--- src/rtl/button_step_conditioner_pkg.sv ---
// Shared types and helpers for the push-button step conditioner.
// Holds the debounce FSM state encoding and a counter-width helper.
package button_step_pkg;

   typedef enum logic [1:0] {
      IDLE      = 2'd0,
      PRESS_CHK = 2'd1,
      HELD      = 2'd2,
      REL_CHK   = 2'd3
   } state_e;

   // Bits needed for a counter that must hold every value 0..max_val.
   function automatic int cnt_width(input int max_val);
      return (max_val < 2) ? 1 : $clog2(max_val + 1);
   endfunction

endpackage

--- src/rtl/button_step_conditioner_sync_2ff.sv ---
// Generic two-flop synchroniser for asynchronous panel inputs.
// The output is the second flop; it resets to zero.
module sync_2ff #(
   parameter int WIDTH = 1
) (
   input  logic             input_clock1_1,
   input  logic             input_reset_n,
   input  logic [WIDTH-1:0] async_i,
   output logic [WIDTH-1:0] sync_o
);

   logic [WIDTH-1:0] meta_q;
   logic [WIDTH-1:0] sync_q;

   // NOTE: sequential state uses non-blocking assignments so both flops
   // sample the pre-edge values and form a true two-stage shift.
   always_ff @(posedge input_clock1_1 or negedge input_reset_n) begin
      if (!input_reset_n) begin
         meta_q <= '0;
         sync_q <= '0;
      end else begin
         meta_q <= async_i;
         sync_q <= meta_q;
      end
   end

   assign sync_o = sync_q;

endmodule

--- src/rtl/button_step_conditioner.sv ---
// Debounces a raw push-button and emits one-cycle step strobes, with
// optional auto-repeat while held, a pressed level and a step counter.
module button_step_conditioner
   import button_step_pkg::*;
#(
   parameter int DEBOUNCE_CYCLES = 16,
   parameter int REPEAT_DELAY    = 64,
   parameter int REPEAT_PERIOD   = 16,
   parameter int STEP_W          = 3
) (
   input  logic              input_clock1_1,
   input  logic              input_reset_n,
   input  logic              button_raw,
   input  logic              repeat_en,
   output logic              step_pulse,
   output logic              pressed,
   output logic [STEP_W-1:0] step_count
);

   localparam int DB_W    = cnt_width(DEBOUNCE_CYCLES - 1);
   localparam int REP_MAX = (REPEAT_DELAY > REPEAT_PERIOD) ? REPEAT_DELAY : REPEAT_PERIOD;
   localparam int RP_W    = cnt_width(REP_MAX);

   localparam logic [DB_W-1:0] DB_LAST     = DB_W'(DEBOUNCE_CYCLES - 1);
   localparam logic [RP_W-1:0] DELAY_LAST  = RP_W'(REPEAT_DELAY - 1);
   localparam logic [RP_W-1:0] PERIOD_LAST = RP_W'(REPEAT_PERIOD - 1);

   logic              sync;
   state_e            state_q, state_d;
   logic [DB_W-1:0]   db_cnt_q, db_cnt_d;
   logic [RP_W-1:0]   rep_cnt_q, rep_cnt_d;
   logic              rep_first_q, rep_first_d;
   logic              pulse_q, pulse_d;
   logic              pressed_q, pressed_d;
   logic [STEP_W-1:0] count_q, count_d;
   logic [RP_W-1:0]   rep_target;

   sync_2ff #(.WIDTH(1)) u_sync (
      .input_clock1_1 (input_clock1_1),
      .input_reset_n  (input_reset_n),
      .async_i        (button_raw),
      .sync_o         (sync)
   );

   // Initial hold-off until the first repeat, then the steady period.
   assign rep_target = rep_first_q ? PERIOD_LAST : DELAY_LAST;

   // NOTE: every variable gets its default before the case so no path
   // leaves one unassigned, which would infer a latch.
   always_comb begin
      state_d     = state_q;
      db_cnt_d    = db_cnt_q;
      rep_cnt_d   = rep_cnt_q;
      rep_first_d = rep_first_q;
      pressed_d   = pressed_q;
      pulse_d     = 1'b0;
      count_d     = count_q;

      case (state_q)
         IDLE: begin
            if (sync) begin
               state_d  = PRESS_CHK;
               db_cnt_d = '0;
            end
         end
         PRESS_CHK: begin
            if (!sync) begin
               state_d  = IDLE;
               db_cnt_d = '0;
            end else if (db_cnt_q == DB_LAST) begin
               state_d     = HELD;
               pressed_d   = 1'b1;
               pulse_d     = 1'b1;
               rep_cnt_d   = '0;
               rep_first_d = 1'b0;
            end else begin
               db_cnt_d = db_cnt_q + DB_W'(1);
            end
         end
         HELD: begin
            if (!sync) begin
               state_d  = REL_CHK;
               db_cnt_d = '0;
            end else if (repeat_en) begin
               // A due repeat waits one cycle if the previous cycle pulsed,
               // keeping strobes apart even for a period or delay of 1.
               if (rep_cnt_q == rep_target) begin
                  if (!pulse_q) begin
                     pulse_d     = 1'b1;
                     rep_cnt_d   = '0;
                     rep_first_d = 1'b1;
                  end
               end else begin
                  rep_cnt_d = rep_cnt_q + RP_W'(1);
               end
            end
         end
         REL_CHK: begin
            if (sync) begin
               state_d = HELD;
            end else if (db_cnt_q == DB_LAST) begin
               state_d     = IDLE;
               pressed_d   = 1'b0;
               rep_cnt_d   = '0;
               rep_first_d = 1'b0;
            end else begin
               db_cnt_d = db_cnt_q + DB_W'(1);
            end
         end
         default: state_d = IDLE;
      endcase

      if (pulse_d) count_d = count_q + STEP_W'(1);
   end

   always_ff @(posedge input_clock1_1 or negedge input_reset_n) begin
      if (!input_reset_n) begin
         state_q     <= IDLE;
         db_cnt_q    <= '0;
         rep_cnt_q   <= '0;
         rep_first_q <= 1'b0;
         pulse_q     <= 1'b0;
         pressed_q   <= 1'b0;
         count_q     <= '0;
      end else begin
         state_q     <= state_d;
         db_cnt_q    <= db_cnt_d;
         rep_cnt_q   <= rep_cnt_d;
         rep_first_q <= rep_first_d;
         pulse_q     <= pulse_d;
         pressed_q   <= pressed_d;
         count_q     <= count_d;
      end
   end

   assign step_pulse = pulse_q;
   assign pressed    = pressed_q;
   assign step_count = count_q;

endmodule

--- config.mk ---
export PLATFORM = asap7
export DESIGN_NAME = button_step_conditioner
export DESIGN_NICKNAME = d
export VERILOG_FILES = /design/src/rtl/button_step_conditioner_pkg.sv /design/src/rtl/button_step_conditioner_sync_2ff.sv /design/src/rtl/button_step_conditioner.sv
export SDC_FILE = /design/constraint.sdc
export NUM_CORES = 1
export LEC_CHECK = 0
export ABC_CLOCK_PERIOD_IN_PS = 1215
export BUFFER_PORTS_ARGS = -buffer_cell BUFx4_ASAP7_75t_R
export CORE_UTILIZATION = 36
export CORNER = WC
export CTS_BUF_LIST = BUFx8_ASAP7_75t_R
export DETAILED_ROUTE_END_ITERATION = 8
export GPL_ROUTABILITY_DRIVEN = 0
export SLEW_MARGIN = 10
export SYNTH_ARGS = -nofsm -noshare
export SYNTH_HDL_FRONTEND = slang
export SYNTH_SLANG_ARGS = --single-unit
--- constraint.sdc ---
# times in ps, capacitances in fF
create_clock -name input_clock1_1 -period 1215 [get_ports input_clock1_1]
set_input_delay 60.75 -clock input_clock1_1 [delete_from_list [all_inputs] [get_ports input_clock1_1]]
set_output_delay 60.75 -clock input_clock1_1 [all_outputs]
set_load 2 [all_outputs]
==> results of run 1 <==
[Yosys cell counts]
library cell and number:
AO21x1 7, NOR2x1 3, NOR2x2 1, NAND2x1 5, NOR3x1 1, BUFx6f 2, AND2x4 1, AND4x1 1
OA211x2 7, INVx1 20, XOR2x2 1, DFFASRHQNx1 21, AOI21x1 2, AND3x1 8, OR3x1 11, AO221x1 1
OAI22x1 3, OA21x2 4, AO22x1 1, TIEHIx1 1, OAI21x1 5, OR2x2 2, OR4x1 4, XNOR2x2 4
BUFx3 1, AND5x1 2, AND2x2 3, OA221x2 1, INVx2 1, AO32x1 3, BUFx2 2
[kinds of logic (layout without fill, tap and decap cells)]
logic type             Yosys count  count (layout)  synth area share, %
flip-flops                      21              21                 43.7
XOR/XNOR                         5               5                 4.40
AND/OR/NAND/NOR                 42              42                 21.9
other                            1              21                0.240
buffers and inverters           26              33                 8.01
AO/OA/AOI/OAI                   34              34                 21.7
[report_power, final]
group / switching [W] / internal (W) / leakage (nW) / total, W
Clock: 0.00000496 / 0.00000674 / 10.6 / 0.0000117
Sequential: 0.000000427 / 0.0000117 / 50.7 / 0.0000121
Combinational: 0.00000122 / 0.000000736 / 159 / 0.00000212
[worst paths after layout]
path                                  from       endpoint  depth (start not counted)
max                            db_cnt_q[0]   rep_cnt_q[3]                          5
min                          input_reset_n   rep_cnt_q[5]                          1
max reg2reg                    db_cnt_q[0]   rep_cnt_q[3]                          5
min reg2reg                  u_sync.meta_q  u_sync.sync_o                          1
max in group asynchronous    input_reset_n    db_cnt_q[2]                          1
min in group input_clock1_1     button_raw  u_sync.meta_q                          1
[final cells by class]
| cell class | count | area (µm²) | area share (%) |
|---|---|---|---|
| Sequential cell | 21 | 7.96 | 37.1 |
| Multi-Input combinational cell | 81 | 8.75 | 40.7 |
| Clock buffer | 3 | 0.525 | 2.44 |
| Tap cell | 52 | 1.52 | 7.06 |
| Clock inverter | 1 | 0.0583 | 0.272 |
| Inverter | 21 | 0.933 | 4.34 |
| Tie cell | 21 | 0.919 | 4.28 |
| Timing Repair Buffer | 8 | 0.816 | 3.80 |
[worst max-delay path, stage by stage, from the launching register on]
cell,delay (ps)
DFFASRHQNx1,119
OR4x1,103
NOR2x2,38
AO32x1,86
OAI21x1,67
OAI22x1,35
[registers in the layout, indices dropped and copies added, names as in the netlist]
name           flops
rep_first_q        1
u_sync.meta_q      1
pressed            1
rep_cnt_q          7
u_sync.sync_o      1
db_cnt_q           4
state_q            2
step_pulse         1
step_count         3
[stage by stage]
step | utilization [%] | cell area, µm² | power [W] | setup slack, ps | instances
after floorplan | - | 19.1 | 0.0000140 | 782 | 149
after global placement | 42.1 | 20.9 | 0.0000145 | 739 | 204
after detailed placement | 42.1 | 20.9 | 0.0000145 | 732 | 204
after CTS | 43.2 | 21.5 | 0.0000264 | 732 | 208
after global routing | 43.2 | 21.5 | 0.0000270 | 713 | 208
final | 43.2 | 21.5 | 0.0000260 | 731 | 208
[metal layers]
| layer | share of wire [%] | vias to the layer above | wire, µm |
|---|---|---|---|
| M4 | 6.0 | 9 | 18 |
| M3 | 52 | 53 | 156 |
| M7 | 0 | - | 0 |
| M1 | - | 483 | - |
| M2 | 40 | 692 | 121 |
| M6 | 0 | 0 | 0 |
| M5 | 1.7 | 0 | 5 |
==> impl_metrics.py, run 1 <==
metrics = {
    "status": {
        "status": "finished clean",
    },
    "route": {
        "detailedRoute.firstPassIterationCount": 2,
        "dr.first_iter.drc_count": 36,
        "wl_um": 302,
        "route.detailed.drc": 0,
        "antenna_left": 0,
        "vias_per_cell": 5.95,
        "detail_route.wl_per_cell_um": 1.45,
        "detailroute.via_count": 1237,
    },
    "critical_path": {
        "worstSetupPathType": "reg -> reg",
        "ff2ff_setup_slack_ps": 731,
        "cp-start-kind": "register",
        "worstPathMaxFanout": 9,
        "crit_arrival_ps": 513,
        "critPathCaptureType": "register",
        "data_required_time_of_the_worst_path_ps": 1244,
    },
    "grt": {
        "grt_pass1_wl_um": 515,
        "groute.layer.m4.usage_pct": 1.28,
        "grt_most_used_layer": "M2",
        "grtUsagem2_pct": 11.2,
        "globalRoutem3Util_pct": 10.4,
        "grt_overflow_total": 0,
        "grt_max_degree": 22,
        "grt_pass1_vias": 1163,
        "grtUsageTotal_pct": 5.03,
    },
    "floorplan": {
        "floorplan.initialDensity_pct": 36.7,
        "fp.dieArea_um2": 83.0,
        "die_h_um": 9.11,
        "num_rows": 26,
        "die_x_extent_um": 9.11,
        "floorplan.core_area_um2": 49.7,
        "design.portCount": 9,
    },
    "run": {
        "max-cap-violations": 0,
    },
    "sta": {
        "timing_max_transition_violations_final": 0,
        "slew_headroom_pct": 45.7,
        "totalNegativeSetupSlack_ps": 0,
        "fin_skew_ps": 3.07,
        "finalCriticalPeriod_ps": 484,
        "final-setup-viol-count": 0,
        "worst_slew_pin_slew_ps": 174,
        "min_period_over_period_pct": 39.9,
        "fmax_ghz": 2.06,
        "grt_setup_unrepaired": "no",
        "hold-worst-slack_ps": 6.54,
        "timing.final.hold_violations": 0,
    },
    "yosys": {
        "yosysSeqAreaShare_pct": 43.7,
        "synthDominantCellAreaShare_pct": 43.7,
        "post_synth_main_area_contributors": "DFFASRHQNx1, OR3x1, INVx1, OA211x2, AND3x1",
        "synthCells": 129,
        "synth_warn": 1,
        "synthesis.area_um2": 18.2,
        "synth_top_area_cell": "DFFASRHQNx1",
        "syn_area_per_cell_um2": 0.141,
        "synth.distinct_cells": 31,
        "ys_seq_elements": 21,
    },
    "place": {
        "port-buffer-count": 8,
        "hpwlAfterDp_um": 230,
    },
    "clock_network": {
        "cts.clk_slew.worst_paths_ps": 23,
        "cts.htree.levels": 1,
        "setup_repair_bufs_after_cts": 0,
        "clock-sinks": 21,
        "cell_at_the_root_of_the_clock_tree": "BUFx8",
        "clkLatencyLatePin_ps": 64,
        "longest_clk_path_bufs": 2,
        "tritoncts": "done",
        "post_cts_hold_buffer_count": 0,
        "cts_repair_resize_count": 0,
        "numCtsBuffers": 3,
    },
    "cells_and_area": {
        "number_of_fillers_in_the_final_layout": 259,
        "flow.area_growth_from_synthesis_pct": 17.9,
        "most_frequent_cells_in_the_layout": "DFFASRHQNx1, TIEHIx1, INVx1, OR3x1",
        "final_layout_size_suffix_gt1_share_pct": 23.7,
        "finish.net_count": 161,
        "antenna-diode-count": 0,
    },
    "power": {
        "leakagePower_nw": 220,
        "max-vdd-ir-drop_mv": 0.368,
        "power.density_cell_area_mw_per_mm2": 1210,
    },
    "worst_hold_path": {
        "timing.hold.worst.class": "in -> async",
    },
}
No activity file was read; power rests on OpenSTA's default activity.
==> run 2: changes to the inputs <==
--- a/config.mk
+++ b/config.mk
@@ -5,7 +5,7 @@
 export SDC_FILE = /design/constraint.sdc
 export NUM_CORES = 1
 export LEC_CHECK = 0
-export ABC_CLOCK_PERIOD_IN_PS = 1215
+export ABC_CLOCK_PERIOD_IN_PS = 445
 export BUFFER_PORTS_ARGS = -buffer_cell BUFx4_ASAP7_75t_R
 export CORE_UTILIZATION = 36
 export CORNER = WC
==> constraint.sdc (replaced) <==
# times in ps, capacitances in fF
create_clock -name input_clock1_1 -period 445 [get_ports input_clock1_1]
set_input_delay 22.25 -clock input_clock1_1 [delete_from_list [all_inputs] [get_ports input_clock1_1]]
set_output_delay 22.25 -clock input_clock1_1 [all_outputs]
set_load 2 [all_outputs]
==> impl_metrics.py, run 2 (synthesized netlist as in run 1, its figures left out) <==
metrics = {
    "cells_and_area": {
        "post_route_cell_area_um2": 22.5,
        "flow.area_growth_from_synthesis_pct": 23.5,
        "multiInputGateArea_um2": 8.75,
        "number_of_fillers_in_the_final_layout": 251,
        "largest_register_ff_count": 7,
        "antenna-diode-count": 0,
        "most_frequent_cells_in_the_layout": "INVx1, DFFASRHQNx1, TIEHIx1, BUFx2, OR3x1",
        "seq_area_um2": 7.96,
        "finish.net_count": 175,
        "finalCoreUtilization_pct": 45.3,
        "largest-register": "rep_cnt_q",
        "final_layout_size_suffix_gt1_share_pct": 29.4,
        "finalNonFillerCells": 222,
    },
    "clock_network": {
        "cts_repair_resize_count": 0,
        "cell_at_the_root_of_the_clock_tree": "BUFx8",
        "clock-sinks": 21,
        "longest_clk_path_bufs": 2,
        "clkLatencyLatePin_ps": 63,
        "cts.clk_slew.worst_paths_ps": 22,
        "tritoncts": "done",
        "cts.htree.levels": 1,
        "numCtsBuffers": 3,
    },
    "sta": {
        "final-setup-viol-count": 0,
        "slew_headroom_pct": 55.9,
        "timing_max_transition_violations_final": 0,
        "timing.final.hold_violations": 0,
        "min_period_over_period_pct": 93.1,
        "grt_setup_unrepaired": "no",
        "worst_slew_pin_slew_ps": 141,
        "totalNegativeSetupSlack_ps": 0,
        "fin_skew_ps": 2.59,
        "finalCriticalPeriod_ps": 414,
        "fmax_ghz": 2.41,
    },
    "floorplan": {
        "floorplan.core_area_um2": 49.7,
        "design.portCount": 9,
        "floorplan.initialDensity_pct": 36.7,
        "fp.dieArea_um2": 83.0,
        "num_rows": 26,
        "die_x_extent_um": 9.11,
        "die_h_um": 9.11,
    },
    "critical_path": {
        "worstPathMaxFanout": 9,
        "cp-start-kind": "register",
        "worstSetupPathType": "reg -> reg",
        "crit_arrival_ps": 444,
        "critPathCaptureType": "register",
        "ff2ff_setup_slack_ps": 31,
        "data_required_time_of_the_worst_path_ps": 474,
    },
    "place": {
        "dp_cells": 214,
        "dpl-instance-area_um2": 21.6,
        "hpwlAfterDp_um": 234,
        "port-buffer-count": 8,
    },
    "route": {
        "wl_um": 306,
        "detailroute.via_count": 1294,
        "route.detailed.drc": 0,
        "detail_route.wl_per_cell_um": 1.38,
        "antenna_left": 0,
        "detailedRoute.firstPassIterationCount": 4,
        "dr.first_iter.drc_count": 33,
        "vias_per_cell": 5.83,
    },
    "grt": {
        "grt_overflow_total": 0,
        "grt_pass1_vias": 1183,
        "grtUsageTotal_pct": 5.12,
        "grt_max_degree": 22,
        "grt_pass1_wl_um": 535,
    },
    "worst_hold_path": {
        "timing.hold.worst.class": "in -> reg",
    },
    "power": {
        "power.density_cell_area_mw_per_mm2": 3170,
        "leakagePower_nw": 239,
        "max-vdd-ir-drop_mv": 1.09,
        "fin_total_pwr_w": 0.0000713,
    },
    "status": {
        "status": "finished clean",
    },
    "run": {
        "max-cap-violations": 0,
    },
}
-- run 2: worst max-delay path, cell delays in order, from the launching register on --
cell and delay [ps]:
DFFASRHQNx1 113, INVx2 46, AND2x4 48, AO32x1 74
OAI21x1 64, OAI22x1 34
-- run 2: per-layer routing --
layer	global-route usage [%]	vias to the layer above	routed length, µm
M1	-	511	-
M2	12.4	705	128
M3	9.72	69	147
M4	1.49	9	25
M5	1.29	0	4
M6	0	0	0
M7	0	-	0
-- run 2: metrics by stage --
step / setup WS [ps] / hold slack, ps
6_report: 30.6 / 23.9
5_1_grt: 15.6 / 22.9
4_1_cts: 31.8 / 22.4
3_5_place_dp: 29.9 / 40.9
3_3_place_gp: 37.2 / 41.0
2_1_floorplan: 11.8 / -6.00
-- run 2: layout make-up --
cell class	instances	area share, %
multi-input combinational	81	38.9
sequential	21	35.4
timing repair buffer	22	8.23
tap	52	6.74
inverter	21	4.15
tie	21	4.08
clock buffer	3	2.33
clock inverter	1	0.194
-- run 2: worst paths after layout --
| kind | startpoint | endpoint | cells after the start |
|---|---|---|---|
| min reg2reg | u_sync.meta_q | u_sync.sync_o | 1 |
| min | button_raw | u_sync.meta_q | 3 |
| min in group asynchronous | input_reset_n | rep_cnt_q[3] | 3 |
| max | state_q[1] | rep_cnt_q[3] | 5 |
| max in group asynchronous | input_reset_n | db_cnt_q[1] | 3 |
| max reg2reg | state_q[1] | rep_cnt_q[3] | 5 |
-- run 2: report_power, final --
group / total [W] / switching, W / internal [W]
Sequential: 0.0000326 / 0.000000663 / 0.0000319
Clock: 0.0000318 / 0.0000135 / 0.0000183
Combinational: 0.00000697 / 0.00000405 / 0.00000274
-- run 2: repair_timing --
item | in CTS | in global routing
hold buffers | 4 | 0
setup buffers | 0 | 0
hold endpoints to repair | 22 | 0
==> run 3: changes to the inputs <==
--- a/config.mk
+++ b/config.mk
@@ -12,6 +12,7 @@
 export CTS_BUF_LIST = BUFx8_ASAP7_75t_R
 export DETAILED_ROUTE_END_ITERATION = 8
 export GPL_ROUTABILITY_DRIVEN = 0
+export REMOVE_ABC_BUFFERS = 1
 export SLEW_MARGIN = 10
 export SYNTH_ARGS = -nofsm -noshare
 export SYNTH_HDL_FRONTEND = slang
==> impl_metrics.py, run 3 (synthesized netlist as in run 1, its figures left out) <==
metrics = {
    "sta": {
        "min_period_over_period_pct": 94.5,
        "finalCriticalPeriod_ps": 421,
        "final-setup-viol-count": 0,
        "slew_headroom_pct": 54.1,
        "grt_setup_unrepaired": "no",
        "fmax_ghz": 2.38,
        "totalNegativeSetupSlack_ps": 0,
        "timing.final.hold_violations": 0,
        "timing_max_transition_violations_final": 0,
        "worst_slew_pin_slew_ps": 147,
        "fin_skew_ps": 2.31,
    },
    "critical_path": {
        "worst_r2r_endpoint": "db_cnt_q[3]",
        "data_required_time_of_the_worst_path_ps": 483,
        "r2r-start": "state_q[0]",
        "crit_path_cell_trace": "BUFx2 -> AND3x1 -> AO21x1 -> OR4x1 -> AO221x1 -> INVx1",
        "rr_worst_depth": 6,
        "critPathCaptureType": "register",
        "cp-start-kind": "register",
        "crit_arrival_ps": 459,
        "worstPathMaxFanout": 7,
        "cp_top_family": "flip-flops",
        "cpMaxStageDelayCell": "DFFASRHQNx1",
        "ff2ff_setup_slack_ps": 24,
        "critical_path.n_buffers_inverters": 2,
        "cp_slowest_stage_delay_ps": 132,
        "worstSetupPathType": "reg -> reg",
    },
    "clock_network": {
        "cell_at_the_root_of_the_clock_tree": "BUFx8",
        "numCtsBuffers": 3,
        "cts.clk_slew.worst_paths_ps": 24,
        "post_cts_hold_buffer_count": 4,
        "clkLatencyLatePin_ps": 64,
        "cts.htree.levels": 1,
        "tritoncts": "done",
        "cts_repair_resize_count": 0,
        "setup_repair_bufs_after_cts": 0,
        "longest_clk_path_bufs": 2,
        "clock-sinks": 21,
    },
    "cells_and_area": {
        "antenna-diode-count": 0,
        "largest-register": "rep_cnt_q",
        "most_frequent_cells_in_the_layout": "INVx1, DFFASRHQNx1, TIEHIx1, BUFx2, OR3x1",
        "finish.net_count": 178,
        "largest_register_ff_count": 7,
        "flow.area_growth_from_synthesis_pct": 24.7,
        "final_layout_size_suffix_gt1_share_pct": 30.6,
        "finalCoreUtilization_pct": 45.7,
    },
    "place": {
        "hpwlAfterDp_um": 252,
        "port-buffer-count": 8,
    },
    "route": {
        "detail_route.wl_per_cell_um": 1.48,
        "wl_um": 334,
        "routed_m4_length_um": 26,
        "detailroute.via_count": 1318,
        "vias_per_cell": 5.86,
        "dr.first_iter.drc_count": 16,
        "detailedRoute.firstPassIterationCount": 3,
        "route.detailed.drc": 0,
        "wl_m2_um": 133,
        "m3_wirelength_um": 170,
        "antenna_left": 0,
    },
    "power": {
        "sw_frac_of_total_pct": 26.3,
        "internal-power_w": 0.0000530,
        "power.density_cell_area_mw_per_mm2": 3180,
        "leakagePower_nw": 245,
        "clock_power_share_pct": 45.0,
        "combPwrFrac_pct": 9.9,
        "p_seq_share_pct": 45.1,
        "max-vdd-ir-drop_mv": 0.978,
        "p_switching_w": 0.0000190,
    },
    "grt": {
        "grtUsageTotal_pct": 5.32,
        "grt_pass1_wl_um": 553,
        "grt_pass1_vias": 1303,
        "grt_max_degree": 22,
        "grt_overflow_total": 0,
    },
    "run": {
        "max-cap-violations": 0,
    },
    "worst_hold_path": {
        "timing.hold.worst.class": "in -> reg",
        "hold_path.startpoint": "button_raw",
        "holdPathEnd": "u_sync.meta_q",
        "min_path_cells": 3,
    },
    "floorplan": {
        "floorplan.core_area_um2": 49.7,
        "die_h_um": 9.11,
        "floorplan.initialDensity_pct": 36.7,
        "die_x_extent_um": 9.11,
        "fp.dieArea_um2": 83.0,
        "num_rows": 26,
        "design.portCount": 9,
    },
    "status": {
        "status": "finished clean",
    },
}
## run 3: cell types whose count changed in the layout (fill, tap and decap cells not counted), sizes merged
cell / previous run / this run
BUF: 25 / 28
## run 3: worst min-delay path, cell delays in order
cell,delay [ps]
BUFx2,23
BUFx4,37
BUFx2,28
## run 3: stage by stage
step	power (W)	hold WS, ps	cell area [µm²]	worst slack [ps]	instances
6_report	0.0000722	22.4	22.7	24.3	225
5_1_grt	0.0000744	21.3	22.7	15.0	225
4_1_cts	0.0000724	22.1	22.7	25.0	225
3_5_place_dp	0.0000400	40.8	21.8	26.3	217
3_3_place_gp	0.0000399	40.8	21.8	29.3	217
2_1_floorplan	0.0000375	-6.00	18.6	-6.46	144
## run 3: cell type report
class	count	area [µm²]
Sequential cell	21	7.96
Clock buffer	3	0.525
Inverter	21	0.933
Tap cell	52	1.52
Timing Repair Buffer	25	2.06
Tie cell	21	0.919
Clock inverter	1	0.0437
Fill cell	254	27.0
Multi-Input combinational cell	81	8.75
## run 3: worst max-delay path by stage
| stage | from | end | slack [ps] | depth (start not counted) |
|---|---|---|---|---|
| final | state_q[0] | db_cnt_q[3] | 24 | 6 |
| after global placement | state_q[0] | db_cnt_q[3] | 29 | 6 |
| after global routing | state_q[0] | db_cnt_q[3] | 15 | 6 |
| after floorplan | db_cnt_q[0] | rep_cnt_q[6] | -6 | 5 |
| after CTS | state_q[0] | db_cnt_q[3] | 25 | 6 |
| after detailed placement | state_q[0] | db_cnt_q[3] | 26 | 6 |
## run 3: metal layers
metal | GRT usage [%] | share of wire (%) | up-vias
M4 | 1.54 | 7.8 | 5
M2 | 11.7 | 40 | 730
M7 | 0 | 0 | -
M5 | 0.967 | 0.90 | 0
M3 | 11.4 | 51 | 66
M1 | - | - | 517
M6 | 0 | 0 | 0
## run 3: power groups by stage
stage          Combinational, W  Sequential, W  Clock (W)
2_1_floorplan        0.00000380      0.0000337          0
3_3_place_gp         0.00000657      0.0000333          0
4_1_cts              0.00000713      0.0000326  0.0000326
6_report             0.00000711      0.0000326  0.0000325
3_5_place_dp         0.00000666      0.0000333          0
5_1_grt              0.00000766      0.0000326  0.0000341
